## config.mk

```make
export PLATFORM = ihp-sg13g2
export DESIGN_NAME = cpu_controller
export DESIGN_NICKNAME = d
export VERILOG_FILES = /design/src/rtl/cpu_pkg.sv /design/src/rtl/inst_decoder.sv /design/src/rtl/cpu_controller.sv
export SDC_FILE = /design/constraint.sdc
export NUM_CORES = 1
export LEC_CHECK = 0
export BUFFER_PORTS_ARGS = -buffer_cell sg13g2_buf_4
export CAP_MARGIN = 20
export CORE_UTILIZATION = 46
export CTS_BUF_LIST = sg13g2_buf_8 sg13g2_buf_16
export CTS_CLUSTER_DIAMETER = 30
export DETAILED_ROUTE_END_ITERATION = 10
export PLACE_DENSITY = 0.82
export SKIP_CTS_REPAIR_TIMING = 1
export SLEW_MARGIN = 20
export SYNTH_ARGS = -nofsm -noshare
export SYNTH_HDL_FRONTEND = slang
export SYNTH_HIERARCHICAL = 1
export SYNTH_SLANG_ARGS = --single-unit
export TNS_END_PERCENT = 50
```

## constraint.sdc

```tcl
create_clock -name clk -period 1.22 [get_ports clk]
set_input_delay 0.061 -clock clk [delete_from_list [all_inputs] [get_ports clk]]
set_output_delay 0.061 -clock clk [all_outputs]
set_load 0.03 [all_outputs]
```

## src/rtl/cpu_pkg.sv

```systemverilog
// rtl/cpu_pkg.sv - cpu_controller shared types, IR field constants and instruction classifier
package cpu_pkg;

  typedef enum logic [2:0] {
    S_WAIT,
    S_DECODE,
    S_WRITE_IMM,
    S_GET_A,
    S_GET_B,
    S_ALU,
    S_WRITE_REG,
    S_HALT
  } state_t;

  localparam logic [2:0] OPC_MOV = 3'b110;
  localparam logic [2:0] OPC_ALU = 3'b101;

  localparam logic [1:0] OP_MOV_REG = 2'b00;
  localparam logic [1:0] OP_MOV_IMM = 2'b10;
  localparam logic [1:0] OP_ADD     = 2'b00;
  localparam logic [1:0] OP_CMP     = 2'b01;
  localparam logic [1:0] OP_AND     = 2'b10;
  localparam logic [1:0] OP_MVN     = 2'b11;

  localparam logic [1:0] VSEL_C     = 2'd0;
  localparam logic [1:0] VSEL_PC    = 2'd1;
  localparam logic [1:0] VSEL_IMM8  = 2'd2;
  localparam logic [1:0] VSEL_MDATA = 2'd3;

  // One-hot register-index select; all-zero selects nothing and yields index 0.
  localparam logic [2:0] NSEL_NONE = 3'b000;
  localparam logic [2:0] NSEL_RN   = 3'b001;
  localparam logic [2:0] NSEL_RD   = 3'b010;
  localparam logic [2:0] NSEL_RM   = 3'b100;

  typedef enum logic [2:0] {
    CLS_ILLEGAL,
    CLS_MOV_IMM,
    CLS_MOV_REG,
    CLS_ADD,
    CLS_CMP,
    CLS_AND,
    CLS_MVN
  } inst_class_t;

  function automatic inst_class_t classify(input logic [2:0] opcode, input logic [1:0] op);
    inst_class_t cls;
    cls = CLS_ILLEGAL;
    if (opcode == OPC_MOV) begin
      if (op == OP_MOV_IMM)      cls = CLS_MOV_IMM;
      else if (op == OP_MOV_REG) cls = CLS_MOV_REG;
    end else if (opcode == OPC_ALU) begin
      case (op)
        OP_ADD:  cls = CLS_ADD;
        OP_CMP:  cls = CLS_CMP;
        OP_AND:  cls = CLS_AND;
        default: cls = CLS_MVN;
      endcase
    end
    return cls;
  endfunction

endpackage

```

## src/rtl/inst_decoder.sv

```systemverilog
// rtl/inst_decoder.sv - combinational IR field split, register-index mux and immediate sign extension
module inst_decoder
  import cpu_pkg::*;
(
  input  logic [15:0] ir,
  input  logic [2:0]  nsel,
  output logic [2:0]  readnum,
  output logic [2:0]  writenum,
  output logic [15:0] sximm5,
  output logic [15:0] sximm8,
  output logic [1:0]  shift_fld,
  output logic [1:0]  op,
  output logic [2:0]  opcode
);

  logic [2:0] rn;
  logic [2:0] rd;
  logic [2:0] rm;
  logic [2:0] rnum;

  assign opcode    = ir[15:13];
  assign op        = ir[12:11];
  assign rn        = ir[10:8];
  assign rd        = ir[7:5];
  assign shift_fld = ir[4:3];
  assign rm        = ir[2:0];

  // AND-OR mux keeps the register index at 0 whenever nothing is selected.
  assign rnum = ({3{nsel[0]}} & rn) | ({3{nsel[1]}} & rd) | ({3{nsel[2]}} & rm);

  assign readnum  = rnum;
  assign writenum = rnum;

  assign sximm8 = {{8{ir[7]}}, ir[7:0]};
  assign sximm5 = {{11{ir[4]}}, ir[4:0]};

endmodule

```

## src/rtl/cpu_controller.sv

```systemverilog
// rtl/cpu_controller.sv - instruction register and control FSM for datapath; CPU_CTRL_ILLEGAL_TRAP_EN selects halt-on-illegal
module cpu_controller
  import cpu_pkg::*;
(
  input  logic        clk,
  input  logic        reset,
  input  logic        s,
  input  logic        load,
  input  logic [15:0] in,
  output logic        w,
  output logic        halt,
  output logic [2:0]  readnum,
  output logic [2:0]  writenum,
  output logic [1:0]  vsel,
  output logic        loada,
  output logic        loadb,
  output logic        loadc,
  output logic        loads,
  output logic        write,
  output logic        asel,
  output logic        bsel,
  output logic [1:0]  shift,
  output logic [1:0]  ALUop,
  output logic [15:0] sximm8,
  output logic [15:0] sximm5
);

  state_t      state;
  state_t      state_nxt;
  logic [15:0] ir;
  logic [2:0]  nsel;
  logic [1:0]  shift_fld;
  logic [1:0]  op;
  logic [2:0]  opcode;
  inst_class_t cls;

  inst_decoder u_dec (
    .ir        (ir),
    .nsel      (nsel),
    .readnum   (readnum),
    .writenum  (writenum),
    .sximm5    (sximm5),
    .sximm8    (sximm8),
    .shift_fld (shift_fld),
    .op        (op),
    .opcode    (opcode)
  );

  assign cls = classify(opcode, op);

  // IR only accepts a new word while idle, so an in-flight instruction is never disturbed.
  always_ff @(posedge clk or posedge reset) begin
    if (reset) begin
      state <= S_WAIT;
      ir    <= '0;
    end else begin
      state <= state_nxt;
      if (state == S_WAIT && load) ir <= in;
    end
  end

  always_comb begin
    state_nxt = state;
    nsel      = NSEL_NONE;
    vsel      = VSEL_C;
    loada     = 1'b0;
    loadb     = 1'b0;
    loadc     = 1'b0;
    loads     = 1'b0;
    write     = 1'b0;
    asel      = 1'b0;
    bsel      = 1'b0;
    shift     = 2'b00;
    ALUop     = 2'b00;
    case (state)
      S_WAIT: begin
        if (s) state_nxt = S_DECODE;
      end
      S_DECODE: begin
        case (cls)
          CLS_MOV_IMM:                  state_nxt = S_WRITE_IMM;
          CLS_MOV_REG, CLS_MVN:         state_nxt = S_GET_B;
          CLS_ADD, CLS_CMP, CLS_AND:    state_nxt = S_GET_A;
          default: begin
`ifdef CPU_CTRL_ILLEGAL_TRAP_EN
            state_nxt = S_HALT;
`else
            state_nxt = S_WAIT;
`endif
          end
        endcase
      end
      S_GET_A: begin
        nsel      = NSEL_RN;
        loada     = 1'b1;
        state_nxt = S_GET_B;
      end
      S_GET_B: begin
        nsel      = NSEL_RM;
        loadb     = 1'b1;
        state_nxt = S_ALU;
      end
      S_ALU: begin
        shift = shift_fld;
        // MOV reg reuses the adder with A forced to zero.
        if (cls == CLS_MOV_REG) begin
          asel  = 1'b1;
          ALUop = 2'b00;
        end else begin
          ALUop = op;
        end
        if (cls == CLS_CMP) begin
          loads     = 1'b1;
          state_nxt = S_WAIT;
        end else begin
          loadc     = 1'b1;
          state_nxt = S_WRITE_REG;
        end
      end
      S_WRITE_REG: begin
        nsel      = NSEL_RD;
        vsel      = VSEL_C;
        write     = 1'b1;
        state_nxt = S_WAIT;
      end
      S_WRITE_IMM: begin
        nsel      = NSEL_RN;
        vsel      = VSEL_IMM8;
        write     = 1'b1;
        state_nxt = S_WAIT;
      end
      S_HALT: begin
        state_nxt = S_HALT;
      end
      default: begin
        state_nxt = S_WAIT;
      end
    endcase
  end

  assign w = (state == S_WAIT);

`ifdef CPU_CTRL_ILLEGAL_TRAP_EN
  assign halt = (state == S_HALT);
`else
  assign halt = 1'b0;
`endif

endmodule
```

==> metrics.md, run 1 <==
| Metric | Value |
|---|---|
| CP max FO | `4` |
| DR pass1 iterations | `4` |
| GRT Overall Usage | `0.0630` |
| Initial core utilization | `0.488` |
| Wl on Metal2 | `2870 um` |
| Worst Hold Class | `in -> reg` |
| Pwr Total | `0.00434 W` |
| Die area | `10500 um2` |
| Register area share after synthesis | `0.442` |
| Cell Pwr Density | `1490 nW/um2` |
| Post-Syn Area per Cell | `15.5 um2` |
| Tap Cells | `0` |
| Die X | `103 um` |
| # port buffers | `69` |
| Syn. warnings | `4` |
| # setup viols final | `0` |
| Final hold slack | `0.116 ns` |
| Clock root buffer | `buf_8` |
| Pins over their fanout limit | `0` |
| CP Capture Type | `primary output` |
| Peak VDD IR | `9.83 mV` |
| WL Metal4 | `146 um` |
| Die Ht | `103 um` |
| Worst Clk Skew | `0.00329 ns` |
| Share of layout cells above drive strength 1 | `0.483` |
| Slew HR | `0.899` |
| FMAX | `872 MHz` |
| DR iter-0 viols | `91` |
| Core area | `4320 um2` |
| Synth unique cells | `21` |
| Worst Hold Depth | `2` |
| FP Rows | `17` |
| Max Cap Viol | `0` |
| Routed WL per cell | `27.3 um` |
| Max Root-Sink Buffers | `2` |
| Critical Path AT | `1.09 ns` |
| Post-route ant nets | `0` |
| #FFs+latches synth | `19` |
| Pleak | `116 nW` |
| Tmin final | `1.15 ns` |
| Synth Cell Area | `2110 um2` |
| Area delta synth->final | `38.3%` |
| Worst-Skew Late Latency | `0.14 ns` |
| Cells after Synth | `136` |
| Fin crit share | `0.940` |
| Routed WL | `4740 um` |
| Worst EP required | `1.16 ns` |
| DP HPWL | `4090 um` |
| CTS clock-pin slew for the worst setup and hold paths | `0.02 ns` |
| Largest net degree at the start of global routing | `9` |
| Gr ovfl total | `0` |
| CTS sink count | `19` |
| WL Metal3 | `1710 um` |
| Nets@finish | `195` |
| I/O pins | `73` |
| First-pass GRT wire length | `7040 um` |
| CTS tree | `built` |
| H-tree depth | `2` |
| DRC | `0` |
| Flop2flop setup slack | `0.21 ns` |
| Crit Path Class | `reg -> out` |
| Vias per cell | `5.34` |
| Initial antenna violation count | `0` |
| Slew Viols, Final | `0` |
| Measured slew at the worst slew-check pin | `0.254 ns` |
| R2R cell count | `5` |
| CTS buffer count | `5` |
| Antenna Cells | `0` |
| Status | `finished clean` |
| Final Hold Fails | `0` |
| Vias | `930` |
| Routability-driven placement congestion ratio | `0.535` |
| Worst setup SP type | `flip-flop` |
| Vias in the first global route | `966` |
kinds of logic after synthesis:
group,count (synthesis),share of synthesized area
buffers and inverters,53,0.204
AND/OR/NAND/NOR,35,0.152
flip-flops,19,0.442
multiplexers,16,0.143
AO/OA/AOI/OAI,12,0.0559
other,1,0.00345
layout by cell type, fill, tap and decap left out, types with 5 or more instances in the layout:
| master | instances |
|---|---|
| a22oi_1 | 5 |
| and2_1 | 11 |
| buf_1 | 8 |
| buf_4 | 69 |
| buf_8 | 5 |
| dfrbpq_1 | 19 |
| inv_1 | 6 |
| mux2_1 | 10 |
| mux2_2 | 6 |
| nand2_1 | 6 |
| nor2_1 | 5 |
state kept, by name, indices dropped and copies added (netlist names):
name   cells
state      3
ir        16
final cells by class:
type / instances / area (um2)
clock buffers: 5 / 118
clock inverters: 1 / 5.44
fillers: 210 / 1400
inverters: 5 / 27.2
multi-input cells: 63 / 742
flip-flops and latches: 19 / 931
tie cells: 3 / 21.8
repair buffers: 78 / 1070
synth_stat cells:
library cell  number  area, um2
tielo              1       7.26
a21oi_1            3       27.2
nand4_1            2       21.8
o21ai_1            4       36.3
nand2_1            6       43.5
nand3b_1           2       25.4
buf_8              1       23.6
inv_1              5       27.2
nor3_1             1       9.07
mux2_1            10        181
a22oi_1            5       54.2
nor2_1             6       43.5
nand2_2            1       10.9
and2_1            11       99.8
buf_16             1       45.4
nor2b_1            4       36.3
nor3_2             1       16.3
buf_1             46        334
and3_1             1       12.7
dfrbpq_1          19        931
mux2_2             6        120
power by group:
part	total (W)	internal [W]	switching, W
Sequential	0.00149	0.00128	0.000209
Clock	0.000459	0.000304	0.000156
Combinational	0.00239	0.00111	0.00128
per-layer routing:
metal   part of all wire  track usage
Metal4             0.031      0.00232
Metal3              0.36       0.0839
Metal5            0.0015            0
Metal2              0.61        0.180
through the flow:
stage                     cells  setup TNS (ns)  instance area (um2)  utilization  worst slack, ns
after detailed placement    167               0                 2780        0.644            0.239
after global placement      167               0                 2780        0.644            0.274
after global routing        174        -0.00962                 2910        0.675         -0.00962
final                       174               0                 2910        0.675           0.0733
after CTS                   173               0                 2900        0.672           0.0880
after floorplan             138               0                 2120            -           0.0633
critical path, cell delays in order (launching register included):
cell	delay, ns
dfrbpq_1	0.19
nor2b_1	0.20
nand4_1	0.23
nor2b_1	0.17
buf_4	0.16
final timing paths:
kind / startpoint / end
worst max-delay path: ir[13]$_DFFE_PP0P_ / loads
worst min-delay path: in[8] / ir[8]$_DFFE_PP0P_
min in group asynchronous: reset / ir[11]$_DFFE_PP0P_
max in group asynchronous: reset / ir[6]$_DFFE_PP0P_
worst max register to register: ir[13]$_DFFE_PP0P_ / state[1]$_DFFE_PP0P_
worst min register to register: ir[8]$_DFFE_PP0P_ / ir[8]$_DFFE_PP0P_
No activity file was read; power rests on OpenSTA's default activity.
==> run 2: changes to the inputs <==
--- a/config.mk
+++ b/config.mk
@@ -7,11 +7,11 @@
 export LEC_CHECK = 0
 export BUFFER_PORTS_ARGS = -buffer_cell sg13g2_buf_4
 export CAP_MARGIN = 20
-export CORE_UTILIZATION = 46
-export CTS_BUF_LIST = sg13g2_buf_8 sg13g2_buf_16
+export CORE_UTILIZATION = 29
+export CTS_BUF_LIST = sg13g2_buf_8
 export CTS_CLUSTER_DIAMETER = 30
 export DETAILED_ROUTE_END_ITERATION = 10
-export PLACE_DENSITY = 0.82
+export PLACE_DENSITY = 0.56
 export SKIP_CTS_REPAIR_TIMING = 1
 export SLEW_MARGIN = 20
 export SYNTH_ARGS = -nofsm -noshare
==> run 2 against run 1 <==
  * Clock skew shrank 0.00098 ns
  * Worst setup slack improved by 0.038 ns
  * Die area is 37% higher
  * Clock-buffer cell count is the same
  * Sequential power about the same
  * Critical path type unchanged
  * Critical endpoint is now asel
==> metrics.md, run 2 (synthesized netlist as in run 1, its figures left out) <==
| Metric | Value |
|---|---|
| Worst Hold Class | `in -> reg` |
| CTS tree | `built` |
| Pleak | `282 nW (+140%)` |
| First-pass GRT wire length | `6970 um (-1.0%)` |
| DR iter-0 viols | `34 (-63%)` |
| DR pass1 iterations | `2 (-2)` |
| Initial core utilization | `0.298 (-0.190)` |
| Measured slew at the worst slew-check pin | `0.224 ns (-0.0296 ns)` |
| Peak VDD IR | `15.7 mV (+59%)` |
| Bufs and invs on worst path | `2 (+1)` |
| RSZ-0062 raised after global routing | `false` |
| Pwr Total | `0.00431 W (-0.60%)` |
| CTS clock-pin slew for the worst setup and hold paths | `0.02 ns (about the same)` |
| WL Metal3 | `1550 um (-9.5%)` |
| Core area | `7070 um2 (+64%)` |
| Gr ovfl total | `0 (unchanged)` |
| Die X | `120 um (+17%)` |
| Routability-driven placement congestion ratio | `0.481 (-10%)` |
| Post-route ant nets | `0 (unchanged)` |
| Die area | `14500 um2 (+37%)` |
| FP Rows | `22 (+5)` |
| Final Hold Fails | `0 (unchanged)` |
| CTS buffer count | `5 (unchanged)` |
| CP Capture Type | `primary output` |
| Max Cap Viol | `0 (unchanged)` |
| Vias | `853 (-8.3%)` |
| Worst EP required | `1.16 ns (about the same)` |
| Die Ht | `120 um (+17%)` |
| Slew HR | `0.911 (+0.0118)` |
| Crit path max-delay family | `simple AND/OR/NAND/NOR gates` |
| Initial antenna violation count | `0 (unchanged)` |
| Largest net degree at the start of global routing | `9 (unchanged)` |
| Critical Path AT | `1.05 ns (-0.04 ns)` |
| CP Cell Sequence | `inv_1 > and3_1 > nand4_1 > nor2_1 > buf_4` |
| Pre-CTS setup slack | `0.238 ns (-0.00123 ns)` |
| GRT Overall Usage | `0.0454 (-0.0176)` |
| Tmin final | `1.11 ns (-0.0385 ns)` |
| Final worst slack | `0.112 ns (+0.0385 ns)` |
| Area post-placement | `2780 um2 (about the same)` |
| Fin crit share | `0.908 (-0.0315)` |
| Commonest non-fill, non-tap cell in the layout | `buf_4` |
| Worst setup SP type | `flip-flop` |
| DRC | `0 (unchanged)` |
| Nets@finish | `194 (-0.51%)` |
| Status | `finished clean` |
| Routed WL | `4710 um (-0.74%)` |
| H-tree depth | `2 (unchanged)` |
| FMAX | `902 MHz (+3.5%)` |
| Wl on Metal2 | `3150 um (+9.6%)` |
| Top reg by flops | `ir` |
| Share of layout cells above drive strength 1 | `0.474 (-0.00877)` |
| Vias per cell | `4.93 (-7.7%)` |
| Crit Path Class | `reg -> out` |
| Routed WL per cell | `27.2 um (-0.16%)` |
| Clock root buffer | `buf_8` |
| Vias in the first global route | `910 (-5.8%)` |
| Max FFs per register | `16 (unchanged)` |
| Largest stage delay, worst path | `0.23 ns (about the same)` |
| Area delta synth->final | `37.7%` |
| DP HPWL | `4160 um (+1.8%)` |
| Final setup TNS | `0 ns (unchanged)` |
| CP max FO | `7 (+3)` |
| I/O pins | `73 (unchanged)` |
| CTS sink count | `19 (unchanged)` |
| Critical Path Slowest Stage Cell | `and3_1` |
| Cell Pwr Density | `1490 nW/um2 (-0.17%)` |
| Most frequent cells in the layout | `buf_4, dfrbpq_1, and2_1` |
| Slew Viols, Final | `0 (unchanged)` |
| Worst Clk Skew | `0.00231 ns (-0.000979 ns)` |
| Max Root-Sink Buffers | `2 (unchanged)` |
| Antenna Cells | `0 (unchanged)` |
| # setup viols final | `0 (unchanged)` |
| Final Cell Area | `2900 um2 (-0.44%)` |
| Pins over their fanout limit | `0 (unchanged)` |
| Tap Cells | `0 (unchanged)` |
| # port buffers | `69 (unchanged)` |
| Worst-Skew Late Latency | `0.14 ns (about the same)` |
| Biggest regs | `ir x16, state x3` |
| WL Metal4 | `4 um (-97%)` |
## run 2: cell count changes in the layout (fill, tap and decap cells not counted), sizes merged
| cell | before | now |
|---|---|---|
| buf | 83 | 82 |
## run 2: metrics by stage
stage | util | hold slack [ns] | std cells
final | 0.411 | 0.114 | 173
after global routing | 0.411 | 0.105 | 173
after CTS | 0.411 | 0.108 | 173
after detailed placement | 0.393 | 0.256 | 167
after global placement | 0.393 | 0.257 | 167
after floorplan | - | 0.192 | 138
## run 2: worst paths after layout
check | startpoint | end | slack, ns | cells after the start
setup / recovery | state[1]$_DFFE_PP0P_ | asel | 0.11 | 5
hold / removal | in[15] | ir[15]$_DFFE_PP0P_ | 0.11 | 2
setup reg to reg | state[0]$_DFFE_PP0P_ | ir[14]$_DFFE_PP0P_ | 0.27 | 4
hold reg to reg | ir[9]$_DFFE_PP0P_ | ir[9]$_DFFE_PP0P_ | 0.32 | 1
max in group asynchronous | reset | ir[5]$_DFFE_PP0P_ | 0.71 | 3
min in group asynchronous | reset | ir[14]$_DFFE_PP0P_ | 0.22 | 2
## run 2: power by group
part,total [W],switching (W),internal (W)
registers,0.00148,0.000203,0.00128
logic,0.00237,0.00126,0.00111
clock network,0.000459,0.000155,0.000304
total,0.00431,0.00162,0.00269
## run 2: worst reg2reg max path: stages, from the launching register on
cell and delay [ns]:
dfrbpq_1 0.23, nor3_2 0.14, nand2_2 0.09, buf_1 0.19, mux2_2 0.19
## run 2: layout make-up
class | instances | area (um2)
tie cells | 3 | 21.8
repair buffers | 77 | 1060
multi-input cells | 63 | 738
fillers | 454 | 4160
flip-flops and latches | 19 | 931
clock buffers | 5 | 118
inverters | 5 | 27.2
clock inverters | 1 | 5.44
## run 2: layer usage
| layer | vias to the layer above | global-route usage | part of all wire |
|---|---|---|---|
| Metal4 | 0 | 0 | 0.00085 |
| Metal5 | - | 0 | 0 |
| Metal2 | 362 | 0.134 | 0.67 |
| Metal1 | 489 | - | - |
| Metal3 | 2 | 0.0571 | 0.33 |
==> run 3: changes to the inputs <==
--- a/config.mk
+++ b/config.mk
@@ -7,11 +7,13 @@
 export LEC_CHECK = 0
 export BUFFER_PORTS_ARGS = -buffer_cell sg13g2_buf_4
 export CAP_MARGIN = 20
+export CORE_MARGIN = 20
 export CORE_UTILIZATION = 29
 export CTS_BUF_LIST = sg13g2_buf_8
 export CTS_CLUSTER_DIAMETER = 30
 export DETAILED_ROUTE_END_ITERATION = 10
 export PLACE_DENSITY = 0.56
+export REMOVE_ABC_BUFFERS = 1
 export SKIP_CTS_REPAIR_TIMING = 1
 export SLEW_MARGIN = 20
 export SYNTH_ARGS = -nofsm -noshare
==> run 3 against run 2 <==
  * Clock skew barely moved
  * Cell area rose by 0.31%
  * Clock power barely moved
  * Sequential share of layout area fell by 0.10 points
  * Global-route usage barely moved
  * Wire length rose by 8.0%
  * Via count rose by 5.2%
  * Cell count rose by 0.58%
  * Power rose by 0.25%
  * Critical path depth rose by 1
  * Sequential power barely moved
  * Flip-flop and latch count did not move
==> metrics.md, run 3 (synthesized netlist as in run 1, its figures left out) <==
| Metric | Value |
|---|---|
| Placed insts | `166 (-0.60%)` |
| Status | `finished clean` |
| Pins over their fanout limit | `0 (unchanged)` |
| Pre-CTS setup slack | `0.220 ns (-0.0180 ns)` |
| Share of layout cells above drive strength 1 | `0.477 (+0.00302)` |
| CTS tree | `built` |
| Vias per cell | `5.16 (+4.6%)` |
| Routed WL per cell | `29.2 um (+7.4%)` |
| I/O pins | `73 (unchanged)` |
| Worst EP required | `1.16 ns (about the same)` |
| Vias in the first global route | `968 (+6.4%)` |
| CP max FO | `6 (-1)` |
| Reg-to-Reg Start | `state[0]$_DFFE_PP0P_` |
| # port buffers | `69 (unchanged)` |
| Final Hold Fails | `0 (unchanged)` |
| DP HPWL | `4430 um (+6.3%)` |
| Critical Path AT | `1.06 ns (about the same)` |
| Worst setup path end | `readnum[2]` |
| CTS sink count | `19 (unchanged)` |
| Crit Path Class | `reg -> out` |
| Worst-Skew Late Latency | `0.14 ns (about the same)` |
| Fin crit share | `0.916 (+0.00727)` |
| Worst setup SP type | `flip-flop` |
| Routability-driven placement congestion ratio | `0.547 (+14%)` |
| FP Rows | `21 (-4.5%)` |
| Final hold slack | `0.112 ns (-0.00200 ns)` |
| Initial antenna violation count | `0 (unchanged)` |
| Most frequent cells in the layout | `buf_4, dfrbpq_1, and2_1` |
| Max FFs per register | `16 (unchanged)` |
| CP Capture Type | `primary output` |
| Die area | `15700 um2 (+8.5%)` |
| DR iter-0 viols | `29 (-15%)` |
| Core area | `6740 um2 (-4.5%)` |
| Routed WL | `5080 um (+8.0%)` |
| CTS buffer count | `5 (unchanged)` |
| Antenna Cells | `0 (unchanged)` |
| Area delta synth->final | `38.2%` |
| Final worst slack | `0.103 ns (-0.00887 ns)` |
| Gr ovfl total | `0 (unchanged)` |
| Tmin final | `1.12 ns (+0.00887 ns)` |
| Clk pwr share | `0.106 (about the same)` |
| GRT Overall Usage | `0.0455 (+0.0000729)` |
| Max Root-Sink Buffers | `2 (unchanged)` |
| Measured slew at the worst slew-check pin | `0.223 ns (-0.000670 ns)` |
| R2R cell count | `4 (unchanged)` |
| Peak VDD IR | `10.1 mV (-35%)` |
| Crit path from | `state[1]$_DFFE_PP0P_` |
| First-pass GRT wire length | `7380 um (+5.9%)` |
| Final Cell Area | `2910 um2 (+0.31%)` |
| # setup viols final | `0 (unchanged)` |
| Sw power | `0.00163 W (+0.66%)` |
| H-tree depth | `2 (unchanged)` |
| Finished Layout Cells | `174 (+0.58%)` |
| DRC | `0 (unchanged)` |
| Post-route ant nets | `0 (unchanged)` |
| Cell Pwr Density | `1490 nW/um2 (about the same)` |
| Tap Cells | `0 (unchanged)` |
| Slew HR | `0.911 (about the same)` |
| Biggest regs | `ir x16, state x3` |
| Slew Viols, Final | `0 (unchanged)` |
| Nets@finish | `195 (+0.52%)` |
| Die X | `125 um (+4.2%)` |
| Sw Share | `0.378 (+0.00154)` |
| P_int | `0.00269 W (about the same)` |
| Initial core utilization | `0.312 (+0.0142)` |
| Area post-placement | `2770 um2 (-0.20%)` |
| CTS clock-pin slew for the worst setup and hold paths | `0.03 ns (about the same)` |
| Largest net degree at the start of global routing | `9 (unchanged)` |
| Die Ht | `125 um (+4.2%)` |
| Clock root buffer | `buf_8` |
| Flop2flop setup slack | `0.21 ns (-0.06 ns)` |
| Reg power frac | `0.346 (+0.002)` |
| FMAX | `895 MHz (-0.79%)` |
| Comb pwr share | `0.548 (-0.002)` |
| Pleak | `264 nW (-6.5%)` |
| Top reg by flops | `ir` |
| Commonest non-fill, non-tap cell in the layout | `buf_4` |
| Hold Crit Start | `in[10]` |
| RR Endpoint | `ir[1]$_DFFE_PP0P_` |
| DR pass1 iterations | `2 (unchanged)` |
| Final Core Density | `0.432 (+0.0209)` |
| RSZ-0062 raised after global routing | `false` |
| Max Cap Viol | `0 (unchanged)` |
| Worst Hold Class | `in -> reg` |
| Worst Clk Skew | `0.00201 ns (-0.000302 ns)` |
| Vias | `897 (+5.2%)` |
==> run 3: power groups by stage <==
| stage | Combinational, W | Clock [W] | Sequential [W] |
|---|---|---|---|
| 2_1_floorplan | 0.000779 | 0 | 0.00194 |
| 3_3_place_gp | 0.00238 | 0 | 0.00150 |
| 6_report | 0.00237 | 0.000458 | 0.00150 |
| 3_5_place_dp | 0.00239 | 0 | 0.00151 |
| 5_1_grt | 0.00250 | 0.000489 | 0.00154 |
| 4_1_cts | 0.00240 | 0.000468 | 0.00150 |
==> run 3: through the flow <==
step                TNS [ns]  power (W)
global route               0    0.00453
floorplan              -2.62    0.00272
CTS                        0    0.00437
detailed placement         0    0.00391
finish                     0    0.00432
global placement           0    0.00389
==> run 3: per-layer routing <==
layer / routed length, um / GRT usage
Metal4: 14 / 0
Metal2: 3230 / 0.131
Metal3: 1840 / 0.0599
Metal5: 0 / 0
==> run 3: worst max-delay path, cell delays in order, from the launching register on <==
cell and delay, ns:
dfrbpq_1 0.22, inv_1 0.12, nor2_1 0.12, and2_1 0.17, a22oi_1 0.09, nand2_1 0.07
buf_4 0.12
==> run 3: worst min path at each step <==
stage,to,slack (ns),depth (start not counted)
5_1_grt,ir[11]$_DFFE_PP0P_,0.11,2
3_5_place_dp,ir[10]$_DFFE_PP0P_,0.26,2
4_1_cts,ir[11]$_DFFE_PP0P_,0.11,2
3_3_place_gp,ir[10]$_DFFE_PP0P_,0.26,2
2_1_floorplan,ir[10]$_DFFE_PP0P_,0.19,1
6_report,ir[10]$_DFFE_PP0P_,0.11,2
==> run 3: cell type report <==
class	instances	area, um2
Inverter	5	27.2
Sequential cell	19	931
Timing Repair Buffer	78	1070
Tie cell	3	21.8
Clock inverter	1	5.44
Multi-Input combinational cell	63	738
Fill cell	423	3830
Clock buffer	5	118
